## config.mk

```make
export PLATFORM = asap7
export DESIGN_NAME = k2_control_unit
export DESIGN_NICKNAME = d
export VERILOG_FILES = /design/src/rtl/k2_pkg.sv /design/src/rtl/k2_instr_decoder.sv /design/src/rtl/k2_control_unit.sv
export SDC_FILE = /design/constraint.sdc
export NUM_CORES = 1
export LEC_CHECK = 0
export BUFFER_PORTS_ARGS = -buffer_cell BUFx2_ASAP7_75t_R
export CORE_MARGIN = 1.5
export CORE_UTILIZATION = 52
export CORNER = WC
export DETAILED_ROUTE_END_ITERATION = 8
export GPL_TIMING_DRIVEN = 1
export HOLD_SLACK_MARGIN = 15.0
export PLACE_DENSITY = 0.8
export SYNTH_ARGS = -nofsm -noshare
export SYNTH_HDL_FRONTEND = slang
export SYNTH_SLANG_ARGS = --single-unit
```

## constraint.sdc

```tcl
# times in ps, capacitances in fF
create_clock -name clk -period 375 [get_ports clk]
set_input_delay 75 -clock clk [delete_from_list [all_inputs] [get_ports clk]]
set_output_delay 75 -clock clk [all_outputs]
set_load 1 [all_outputs]
```

## src/rtl/k2_pkg.sv

```systemverilog
// K2 control unit shared definitions.
// State encoding, instruction field positions and destination codes.
package k2_pkg;

   localparam int IW_DEF = 8;
   localparam int JW_DEF = 3;

   localparam int J_BIT    = 7;
   localparam int C_BIT    = 6;
   localparam int DEST_MSB = 5;
   localparam int DEST_LSB = 4;
   localparam int SRC_BIT  = 3;
   localparam int IMM_MSB  = 2;
   localparam int IMM_LSB  = 0;

   localparam logic [1:0] DEST_RA   = 2'b00;
   localparam logic [1:0] DEST_RB   = 2'b01;
   localparam logic [1:0] DEST_RO   = 2'b10;
   localparam logic [1:0] DEST_NONE = 2'b11;

   typedef enum logic [2:0] {
      S_IDLE,
      S_FETCH,
      S_DECODE,
      S_EXECUTE,
      S_HALT,
      S_FAULT
   } state_e;

endpackage

```

## src/rtl/k2_instr_decoder.sv

```systemverilog
// K2 instruction decoder: pure combinational view of the IR.
// ld_o bit 0 = RA, bit 1 = RB, bit 2 = RO.
module k2_instr_decoder
   import k2_pkg::*;
#(
   parameter int IW = IW_DEF,
   parameter int JW = JW_DEF
) (
   input  logic [IW-1:0] ir_i,
   input  logic          carry_flag_i,
   output logic          is_halt_o,
   output logic          take_jump_o,
   output logic [2:0]    ld_o,
   output logic          src_sel_o,
   output logic [JW-1:0] imm_o,
   output logic [JW-1:0] tgt_o
);

   logic [1:0] dest;

   assign dest  = ir_i[DEST_MSB:DEST_LSB];
   assign tgt_o = ir_i[IMM_LSB +: JW];

   always_comb begin
      is_halt_o   = 1'b0;
      take_jump_o = 1'b0;
      ld_o        = 3'b000;
      src_sel_o   = 1'b0;
      imm_o       = '0;
      if (ir_i[J_BIT]) begin
         // Conditional jumps fall through to a step when carry is clear.
         take_jump_o = ~ir_i[C_BIT] | carry_flag_i;
      end else if (ir_i[C_BIT]) begin
         is_halt_o = 1'b1;
      end else begin
         unique case (dest)
            DEST_RA:   ld_o = 3'b001;
            DEST_RB:   ld_o = 3'b010;
            DEST_RO:   ld_o = 3'b100;
            DEST_NONE: ld_o = 3'b000;
            default:   ld_o = 3'b000;
         endcase
         src_sel_o = ir_i[SRC_BIT];
         imm_o     = ir_i[IMM_LSB +: JW];
      end
   end

endmodule

```

## src/rtl/k2_control_unit.sv

```systemverilog
// K2 multi-cycle sequencer: fetch over req/ack, decode, execute.
// Owns the FSM, fetch wait counter, IR and carry flag.
module k2_control_unit
   import k2_pkg::*;
#(
   parameter int IW      = IW_DEF,
   parameter int JW      = JW_DEF,
   parameter int TIMEOUT = 15
) (
   input  logic          clk,
   input  logic          reset,
   input  logic          run,
   output logic          rom_req,
   input  logic          rom_ack,
   input  logic [IW-1:0] rom_data,
   input  logic          carry_in,
   output logic          pc_step,
   output logic          pc_jump,
   output logic [JW-1:0] pc_jump_imm,
   output logic          ld_ra,
   output logic          ld_rb,
   output logic          ld_ro,
   output logic          src_sel,
   output logic [JW-1:0] imm,
   output logic          carry_flag,
   output logic          busy,
   output logic          halted,
   output logic          fault
);

   localparam int CW = $clog2(TIMEOUT + 1);
   localparam logic [CW-1:0] CNT_LAST = CW'(TIMEOUT - 1);

   state_e        state_q, state_d;
   logic [IW-1:0] ir_q, ir_d;
   logic          cf_q, cf_d;
   logic [CW-1:0] cnt_q, cnt_d;

   logic          dec_halt;
   logic          dec_jump;
   logic [2:0]    dec_ld;
   logic          dec_src;
   logic [JW-1:0] dec_imm;
   logic [JW-1:0] dec_tgt;

   k2_instr_decoder #(
      .IW (IW),
      .JW (JW)
   ) u_dec (
      .ir_i         (ir_q),
      .carry_flag_i (cf_q),
      .is_halt_o    (dec_halt),
      .take_jump_o  (dec_jump),
      .ld_o         (dec_ld),
      .src_sel_o    (dec_src),
      .imm_o        (dec_imm),
      .tgt_o        (dec_tgt)
   );

   always_ff @(posedge clk or negedge reset) begin
      if (!reset) begin
         state_q <= S_IDLE;
         ir_q    <= '0;
         cf_q    <= 1'b0;
         cnt_q   <= '0;
      end else begin
         state_q <= state_d;
         ir_q    <= ir_d;
         cf_q    <= cf_d;
         cnt_q   <= cnt_d;
      end
   end

   assign carry_flag = cf_q;

   always_comb begin
      state_d     = state_q;
      ir_d        = ir_q;
      cf_d        = cf_q;
      cnt_d       = '0;
      rom_req     = 1'b0;
      pc_step     = 1'b0;
      pc_jump     = 1'b0;
      pc_jump_imm = '0;
      ld_ra       = 1'b0;
      ld_rb       = 1'b0;
      ld_ro       = 1'b0;
      src_sel     = 1'b0;
      imm         = '0;
      busy        = 1'b0;
      halted      = 1'b0;
      fault       = 1'b0;
      unique case (state_q)
         S_IDLE: begin
            if (run) state_d = S_FETCH;
         end
         S_FETCH: begin
            rom_req = 1'b1;
            busy    = 1'b1;
            // An ack in the last allowed cycle still beats the timeout.
            if (rom_ack) begin
               ir_d    = rom_data;
               state_d = S_DECODE;
            end else if (cnt_q == CNT_LAST) begin
               state_d = S_FAULT;
            end else begin
               cnt_d = cnt_q + CW'(1);
            end
         end
         S_DECODE: begin
            busy    = 1'b1;
            state_d = dec_halt ? S_HALT : S_EXECUTE;
         end
         S_EXECUTE: begin
            busy    = 1'b1;
            pc_jump = dec_jump;
            pc_step = ~dec_jump;
            if (dec_jump) pc_jump_imm = dec_tgt;
            {ld_ro, ld_rb, ld_ra} = dec_ld;
            src_sel = dec_src;
            imm     = dec_imm;
            if ((|dec_ld) && !dec_src) cf_d = carry_in;
            state_d = run ? S_FETCH : S_IDLE;
         end
         S_HALT: begin
            halted = 1'b1;
         end
         S_FAULT: begin
            fault = 1'b1;
         end
         default: begin
            state_d = S_IDLE;
         end
      endcase
   end

endmodule
```

**Word level (Yosys, flattened, before mapping)**

Index checks and enable logic that the tools add are counted.

- Input port bits: 13
- Logic and storage cells: 62
- Register bits: 16
- Output and inout port bits: 17

- Reductions and logical operators: 10
- Mux-type cells: 32
- Equal/unequal tests: 11
- Bitwise operators: 4
- Add/sub/neg operators: 1

Operators with widths:

| operator | number |
|---|---|
| two-way mux 3 bit | 11 |
| two-way mux 1 bit | 16 |
| case mux 3 bit (5 select lines) | 1 |
| two-way mux 4 bit | 3 |
| case mux 3 bit (4 select lines) | 1 |
| == test 3 x 2 -> 1 bit, second input constant | 2 |
| == test 3 bit, second input constant | 2 |
| OR reduction 3 bit | 2 |
| adder 4 x 1 -> 4 bit, second input constant | 1 |
| == test 2 bit, second input constant | 2 |
| == test 4 bit, second input constant | 1 |
| AND reduction 2 bit | 2 |
| == test 3 x 1 -> 1 bit, second input constant | 1 |
| zero test 3 bit | 1 |
| != test 3 bit, second input constant | 1 |
| inverter 1 bit | 3 |
| AND reduction 3 bit | 1 |
| == test 2 x 1 -> 1 bit, second input constant | 1 |
| zero test 2 bit | 1 |
| != test 2 bit, second input constant | 1 |
| OR reduction 2 bit | 1 |
| logical AND 1 bit | 1 |
| zero test 1 bit | 1 |
| OR 1 bit | 1 |

**Longest topological paths before layout**

Gate-level depths: netlist (run 1).

- Depth after elaboration: 7
- Mapped depth: 6

**Hierarchy**

From an unflattened synthesis (run 1), not the netlist that was laid out.

- Cell total of the unflattened synthesis: 119
- Area, all modules: 15.061 um^2

By module, submodules not included:

| module | cells each | times used | area each (um^2) | seq. area each (um^2) |
|---|---|---|---|---|
| k2_control_unit | 102 | 1 | 13.661 | 6.065 |
| k2_instr_decoder | 17 | 1 | 1.400 | 0.000 |

**Worst setup path before layout (run 1)**

No wires, ideal clock.

- Path type: reg-to-output
- Start: register ir_q[6]
- End: output pc_jump
- Setup slack: 34.8 ps
- Cell stages (with the launch flop): 5
- Arrival: 265.2 ps
- Path through: DFFASRHQNx1 -> INVx1 -> AO21x1 -> OR4x1 -> INVx1

- Cells in the longest elaborated chain, start to end: 4

Ends and longest elaborated chain:

| element | RTL line | text |
|---|---|---|
| from (decl) | k2_control_unit.sv:35 | `logic [IW-1:0] ir_q, ir_d;` |
| from (signal assigned) | k2_control_unit.sv:68 | `ir_q <= ir_d;` |
| inverter 1 bit | k2_instr_decoder.sv:32 | `take_jump_o = ~ir_i[C_BIT] \| carry_flag_i;` |
| OR 1 bit | k2_instr_decoder.sv:32 |  |
| two-way mux 1 bit | k2_instr_decoder.sv:30 | `if (ir_i[J_BIT]) begin` |
| two-way mux 1 bit | k2_control_unit.sv:93 | `unique case (state_q)` |
| to (decl) | k2_control_unit.sv:18 | `output logic pc_jump,` |

Every way passes these cells.

**Worst setup path in the final report (run 1)**

- Start: register state_q[0]
- End: output ld_ra

- Cells in the longest elaborated chain, start to end: 2

Ends and longest elaborated chain:

| element | RTL line | text |
|---|---|---|
| from (decl) | k2_control_unit.sv:34 | `state_e state_q, state_d;` |
| from (signal assigned) | k2_control_unit.sv:67 | `state_q <= state_d;` |
| == test 3 x 2 -> 1 bit | k2_control_unit.sv:93 |  |
| two-way mux 1 bit | k2_control_unit.sv:93 |  |
| to (decl) | k2_control_unit.sv:20 | `output logic ld_ra,` |

Every way passes these cells.

==> results of run 1 <==
==> metal layers <==
layer / global-route usage, % / up-vias / part of all wire (%)
M7: 0 / - / 0
M6: 0 / 0 / 0
M5: 2.46 / 0 / 4.4
M4: 2.24 / 18 / 7.8
M3: 12.4 / 67 / 52
M2: 11.8 / 627 / 35
M1: - / 451 / -
==> flip-flops by register name (all words and copies together) (netlist names) <==
register / flops
carry_flag: 1
ir_q: 8
cnt_q: 4
state_q: 3
==> power groups by stage <==
stage	logic, mW	clock network (mW)	registers [mW]
floorplan	0.0895	0	0.0730
global placement	0.109	0	0.0734
detailed placement	0.111	0	0.0740
CTS	0.129	0.0261	0.0729
global route	0.139	0.0275	0.0744
finish	0.134	0.0261	0.0732
==> layout make-up <==
| class | count | area (um^2) |
|---|---|---|
| Timing Repair Buffer | 48 | 4.13 |
| Multi-Input combinational cell | 65 | 6.63 |
| Sequential cell | 16 | 6.07 |
| Tie cell | 16 | 0.700 |
| Fill cell | 135 | 5.31 |
| Clock buffer | 4 | 0.394 |
| Tap cell | 36 | 1.05 |
| Inverter | 13 | 0.656 |
==> Yosys cell counts <==
cell,count
INVx1,11
AOI22x1,1
TIEHIx1,1
INVx6,1
AO21x1,10
XNOR2x2,1
NAND2x1,5
BUFx6f,2
AND5x2,1
INVx2,1
OA22x2,2
AND4x1,3
AND4x2,1
OAI21x1,2
BUFx2,1
XOR2x2,1
AND3x1,10
OR3x1,2
AO32x1,1
DFFASRHQNx1,16
AND5x1,1
OR4x1,4
OA21x2,6
OA211x2,1
NOR2x1,9
AND2x2,4
BUFx4f,1
BUFx3,2
==> what timing repair did <==
item / CTS / global route
setup endpoints to repair: 16 / 18
setup buffers: 6 / 2
gates resized for setup: 25 / 7
pin swaps: 6 / 3
hold buffers: 1 / 0
endpoints found under the hold margin: 12 / 0
==> kinds of logic after synthesis <==
kind of cell | synth area share, %
AND/OR/NAND/NOR | 27.6
buffers and inverters | 9.38
other | 0.313
XOR/XNOR | 2.29
flip-flops | 43.3
AO/OA/AOI/OAI | 17.1
==> per-stage QoR <==
| stage | cells | utilization (%) | hold WS (ps) | total power [mW] | setup TNS [ps] |
|---|---|---|---|---|---|
| after floorplan | 116 | - | 46.8 | 0.162 | 0 |
| after global placement | 186 | 72.2 | 94.7 | 0.182 | 0 |
| after detailed placement | 186 | 72.2 | 95.5 | 0.185 | 0 |
| after CTS | 197 | 78.0 | 31.6 | 0.228 | -731 |
| after global routing | 198 | 78.7 | 28.5 | 0.241 | -883 |
| final | 198 | 78.7 | 31.9 | 0.233 | -678 |
==> final timing paths <==
check                                       start  depth (start not counted)                endpoint
max in group asynchronous                   reset                          2     ir_q[7]$_DFFE_PN0P_
hold / removal                        rom_data[1]                          2     ir_q[1]$_DFFE_PN0P_
setup / recovery           state_q[0]$_DFFE_PN0P_                          4                   ld_ra
min in group asynchronous                   reset                          2      cnt_q[2]$_DFF_PN0_
hold reg to reg               ir_q[0]$_DFFE_PN0P_                          2     ir_q[0]$_DFFE_PN0P_
setup reg to reg           state_q[0]$_DFFE_PN0P_                          7  state_q[2]$_DFFE_PN0P_
==> results.md, run 1 <==
- Achievable Freq: around 2300 MHz
- Largest net degree at the start of global routing: 17
- CP Launch Type: register
- Maxcap violations: 0
- Vias in the first global route: roughly 1,100
- Share of post-route cells with drive strength above 1: 44.4%
- Post-synthesis sequential area ratio: between 40% and 50%
- Initial core utilization: between 50 and 60%
- Status: finished, violations left
- Cell Pwr Density: between 10,000 and 15,000 nW/um^2
- Arrival @ worst endpoint: 352 ps
- Commonest non-fill, non-tap cells in the layout: BUFx2 (28), BUFx3 (18), DFFASRHQNx1 (16), TIEHIx1 (16), INVx1 (11)
- Num rows: 18
- Leakage: between 200 and 250 nW
- Worst skew pair latency: between 60 and 70 ps
- Final Hold Fails: 0
- Synth warn: 1
- Placement-stage worst setup slack: roughly 15 ps
- Max incr delay on CP: about 130 ps
- CTS tree: done
- CTS clk-pin slew, worst paths: around 46 ps
- CP cell instances: INVx6, AND5x2, AND3x1, BUFx3
- Overflow after GRT: 0
- Final #Nets: ~180
- RSZ-0062 raised after global routing: yes
- Internal power: approximately 0.15 mW
- Core area: between 20 and 25 um^2
- GRT Total Usage: 5.91%
- IO Pins: 30
- Largest area contributor in the netlist: DFFASRHQNx1
- Post-route worst setup slack: -52.4 ps
- First-pass GRT wire length: about 500 um
- Tightest Hold Check Type: in2reg
- DR WL/cell: between 1.5 and 2 um
- Die area: between 60 and 70 um^2
- Diode count: 0
- M3 WL: 166 um
- Number of remaining DRC errors: 0
- Root Buffer: BUFx2
- Drt pass-1 iters: 2
- Vias: 1,163
- Synth Register Bits: 16
- Antenna Nets Post-Route: 0
- Via density: a little under 6
- Combinational share of power: 57.4%
- Cells after Synth: between 100 and 150
- Sequential share of power: approximately a third
- Switch share: approximately 38%
- Psw: around 0.088 mW
- Dpl hpwl: 247 um
- Final setup vio count: 17
- Commonest non-fill, non-tap cell in the layout: BUFx2
- Failing checks: setup timing
- R2r setup slk: -10 ps
- Worst EP required: approximately 300 ps
- Routed M2 length: roughly 110 um
- Slew @ Worst Pin: about 110 ps
- Final instance area: approximately 20 um^2
- Synth top area share: a little over two fifths
- Crit path buffers/inverters: 2
- Detail Route M4 WL: approximately 25 um
- Final GP Congestion: around 0.55
- Clock tree buffer depth: 2
- H-tree levels: 1
- CP max FO: 4
- Sink Count: 16
- Crit-path slowest cell: DFFASRHQNx1
- Worst vdd ir: 0.00672 V
- Clock power frac: 11.2%
- Synth top area cells: DFFASRHQNx1 (43%), AND3x1 (6.3%), AO21x1 (6.3%), NOR2x1 (5.6%), OA21x2 (4.4%)
- Die Ht: 8.19 um
- Final wirelength: roughly 320 um
- Critical setup path kind: reg2out
- Final min period: between 400 and 500 ps
- Clock skew: about 5.8 ps
- IO buf count: 29
- Final period utilization: 114%
- CTS buffer count: 3
- Critical path's top delay family: flip-flops
- Die X-Extent: just over 8 um
- Post-Syn Area: ~14 um^2
- Cell variety after synth: 28
- Area after DPL: between 15 and 20 um^2
- Layout area overhead: 40.2%
- Max Slew Vio Count: 0
- Max-slew headroom: about two thirds
- Critical path capture point type: output port
- Post-synthesis area per instance: 0.139 um^2
- First DRT Iteration DRCs: 23
Power figures use the tool's default switching activity.
==> run 2, diff against run 1 <==
PLACE_DENSITY = unset   (was 0.8)
PLACE_DENSITY_LB_ADDON = 0.15   (was unset)
==> results.md, run 2 (synthesis gave the netlist of run 1 again) <==
- Die X-Extent: 8.19 um (unchanged)
- Worst skew pair latency: 66 ps (was 65 ps)
- Tightest Hold Check Type: in2reg (unchanged)
- Number of remaining DRC errors: 0 (unchanged)
- Post-route worst setup slack: -56.2 ps (was -52.4 ps)
- Clock skew: 5.92 ps (was 5.75 ps)
- Share of post-route cells with drive strength above 1: 44.8% (was 44.4%)
- Maxcap violations: 0 (unchanged)
- DR WL/cell: 1.55 um (was 1.61 um)
- Via density: 5.92 (was 5.87)
- Max Slew Vio Count: 0 (unchanged)
- Largest registers: ir_q: 8 flops, cnt_q: 4 flops, state_q: 3 flops (unchanged)
- Cell Pwr Density: 11,700 nW/um^2 (was 11,900 nW/um^2)
- Largest net degree at the start of global routing: 17 (unchanged)
- Overflow after GRT: 0 (unchanged)
- Die Ht: 8.19 um (unchanged)
- GRT Total Usage: 5.98% (was 5.91%)
- Sink Count: 16 (unchanged)
- Largest Register: ir_q (unchanged)
- Initial core utilization: 56.1% (unchanged)
- Worst vdd ir: 0.00622 V (was 0.00672 V)
- Final wirelength: 308 um (was 319 um)
- Detail Route M4 WL: 50 um (was 25 um)
- Commonest non-fill, non-tap cell in the layout: BUFx2 (unchanged)
- Clock tree buffer depth: 2 (unchanged)
- Worst EP required: 300 ps (about the same)
- First-pass GRT wire length: 513 um (was 504 um)
- Drt pass-1 iters: 2 (unchanged)
- RSZ-0062 raised after global routing: yes (unchanged)
- Commonest non-fill, non-tap cells in the layout: BUFx2 (33), BUFx3 (18), DFFASRHQNx1 (16), TIEHIx1 (16), INVx1 (11) (was BUFx2 (28), BUFx3 (18), DFFASRHQNx1 (16), TIEHIx1 (16), INVx1 (11))
- IO buf count: 29 (unchanged)
- Status: finished, violations left (unchanged)
- Core area: 24.9 um^2 (unchanged)
- Diode count: 0 (unchanged)
- Final #Nets: 177 (was 176)
- Critical path capture point type: output port (unchanged)
- Final Hold Fails: 0 (unchanged)
- Layout area overhead: 38.3% (was 40.2%)
- Final GP Congestion: 0.533 (was 0.547)
- Placement-stage worst setup slack: 3.53 ps (was 15.0 ps)
- Vias in the first global route: 1,111 (was 1,144)
- Failing checks: setup timing (unchanged)
- CP max FO: 4 (unchanged)
- Routed M2 length: 102 um (was 112 um)
- Achievable Freq: 2320 MHz (was 2340 MHz)
- IO Pins: 30 (unchanged)
- CTS clk-pin slew, worst paths: 45 ps (was 46 ps)
- Final period utilization: 115% (was 114%)
- Final setup vio count: 16 (was 17)
- Final min period: 431 ps (was 427 ps)
- CTS buffer count: 3 (unchanged)
- # fillers: 147 (was 135)
- Slew @ Worst Pin: 107 ps (was 110 ps)
- Placed Cells: 186 (unchanged)
- Vias: 1,179 (was 1,163)
- Num rows: 18 (unchanged)
- CTS tree: done (unchanged)
- Antenna Nets Post-Route: 0 (unchanged)
- Die area: 67.0 um^2 (unchanged)
- Dpl hpwl: 237 um (was 247 um)
- First DRT Iteration DRCs: 9 (was 23)
- H-tree levels: 1 (unchanged)
- M3 WL: 138 um (was 166 um)
- Leakage: 223 nW (was 232 nW)
- Non-Filler Instances: 199 (was 198)
- Max-slew headroom: 66.6% (was 65.8%)
- Arrival @ worst endpoint: 356 ps (was 352 ps)
- Critical setup path kind: reg2out (unchanged)
- Root Buffer: BUFx2 (unchanged)
- R2r setup slk: 12 ps (was -10 ps)
- Max FFs per register: 8 (unchanged)
- CP Launch Type: register (unchanged)
## run 2: cell count changes in the layout (fill, tap and decap cells not counted), sizes merged
cell  change
BUF       +1
## run 2: where the power goes
group | switching (mW) | total [mW] | leakage [nW] | internal [mW]
combinational | 0.0594 | 0.130 | 181 | 0.0700
sequential | 0.0138 | 0.0705 | 35.3 | 0.0566
clock | 0.0125 | 0.0259 | 6.13 | 0.0134
total | 0.0857 | 0.226 | 223 | 0.140
## run 2: layout make-up
class	instances	area [um^2]	share of cell area, %
multi-input combinational	65	6.59	34.0
tap	36	1.05	5.42
tie	16	0.700	3.61
inverter	13	0.656	3.39
sequential	16	6.07	31.3
clock buffer	4	0.394	2.03
timing repair buffer	49	3.91	20.2
## run 2: critical path, cell delays in order (launching register included)
cell and delay, ps:
DFFASRHQNx1 113, AO21x1 47, OR4x1 76, NOR2x1 23, BUFx3 30
## run 2: final timing paths
check                                         end  cells past startpoint                    from
min in group asynchronous     ir_q[0]$_DFFE_PN0P_                      2                   reset
max in group asynchronous  state_q[0]$_DFFE_PN0P_                      2                   reset
max                                pc_jump_imm[0]                      4     ir_q[7]$_DFFE_PN0P_
max reg2reg                   ir_q[3]$_DFFE_PN0P_                      5  state_q[1]$_DFFE_PN0P_
min                           ir_q[1]$_DFFE_PN0P_                      2             rom_data[1]
min reg2reg                carry_flag$_DFFE_PN0P_                      2  carry_flag$_DFFE_PN0P_
## run 2: routing by layer
layer  global-route usage (%)  vias up  part of all wire [%]
M1                          -      453                     -
M2                       12.7      595                    33
M3                       11.2      109                    45
M4                       2.66       22                    16
M5                       2.95        0                   5.2
M6                          0        0                     0
M7                          0        -                     0
## run 2: metrics by stage
stage	util (%)	hold slack, ps	power, mW	instance area, um^2	TNS [ps]
after floorplan	-	46.8	0.162	14.7	0
after CTS	77.0	34.1	0.222	19.2	-638
after detailed placement	72.1	96.0	0.184	18.0	0
after global routing	77.7	31.0	0.235	19.4	-888
final	77.7	34.3	0.226	19.4	-682
after global placement	72.1	96.1	0.182	18.0	0
## run 2: what timing repair did
| action | 4_1_cts | 5_1_grt |
|---|---|---|
| setup buffers | 6 | 2 |
| setup endpoints to repair | 15 | 18 |
| hold buffers | 1 | 0 |
| pin swaps | 4 | 3 |
| hold endpoints to repair | 11 | 0 |
| resized for setup | 19 | 1 |
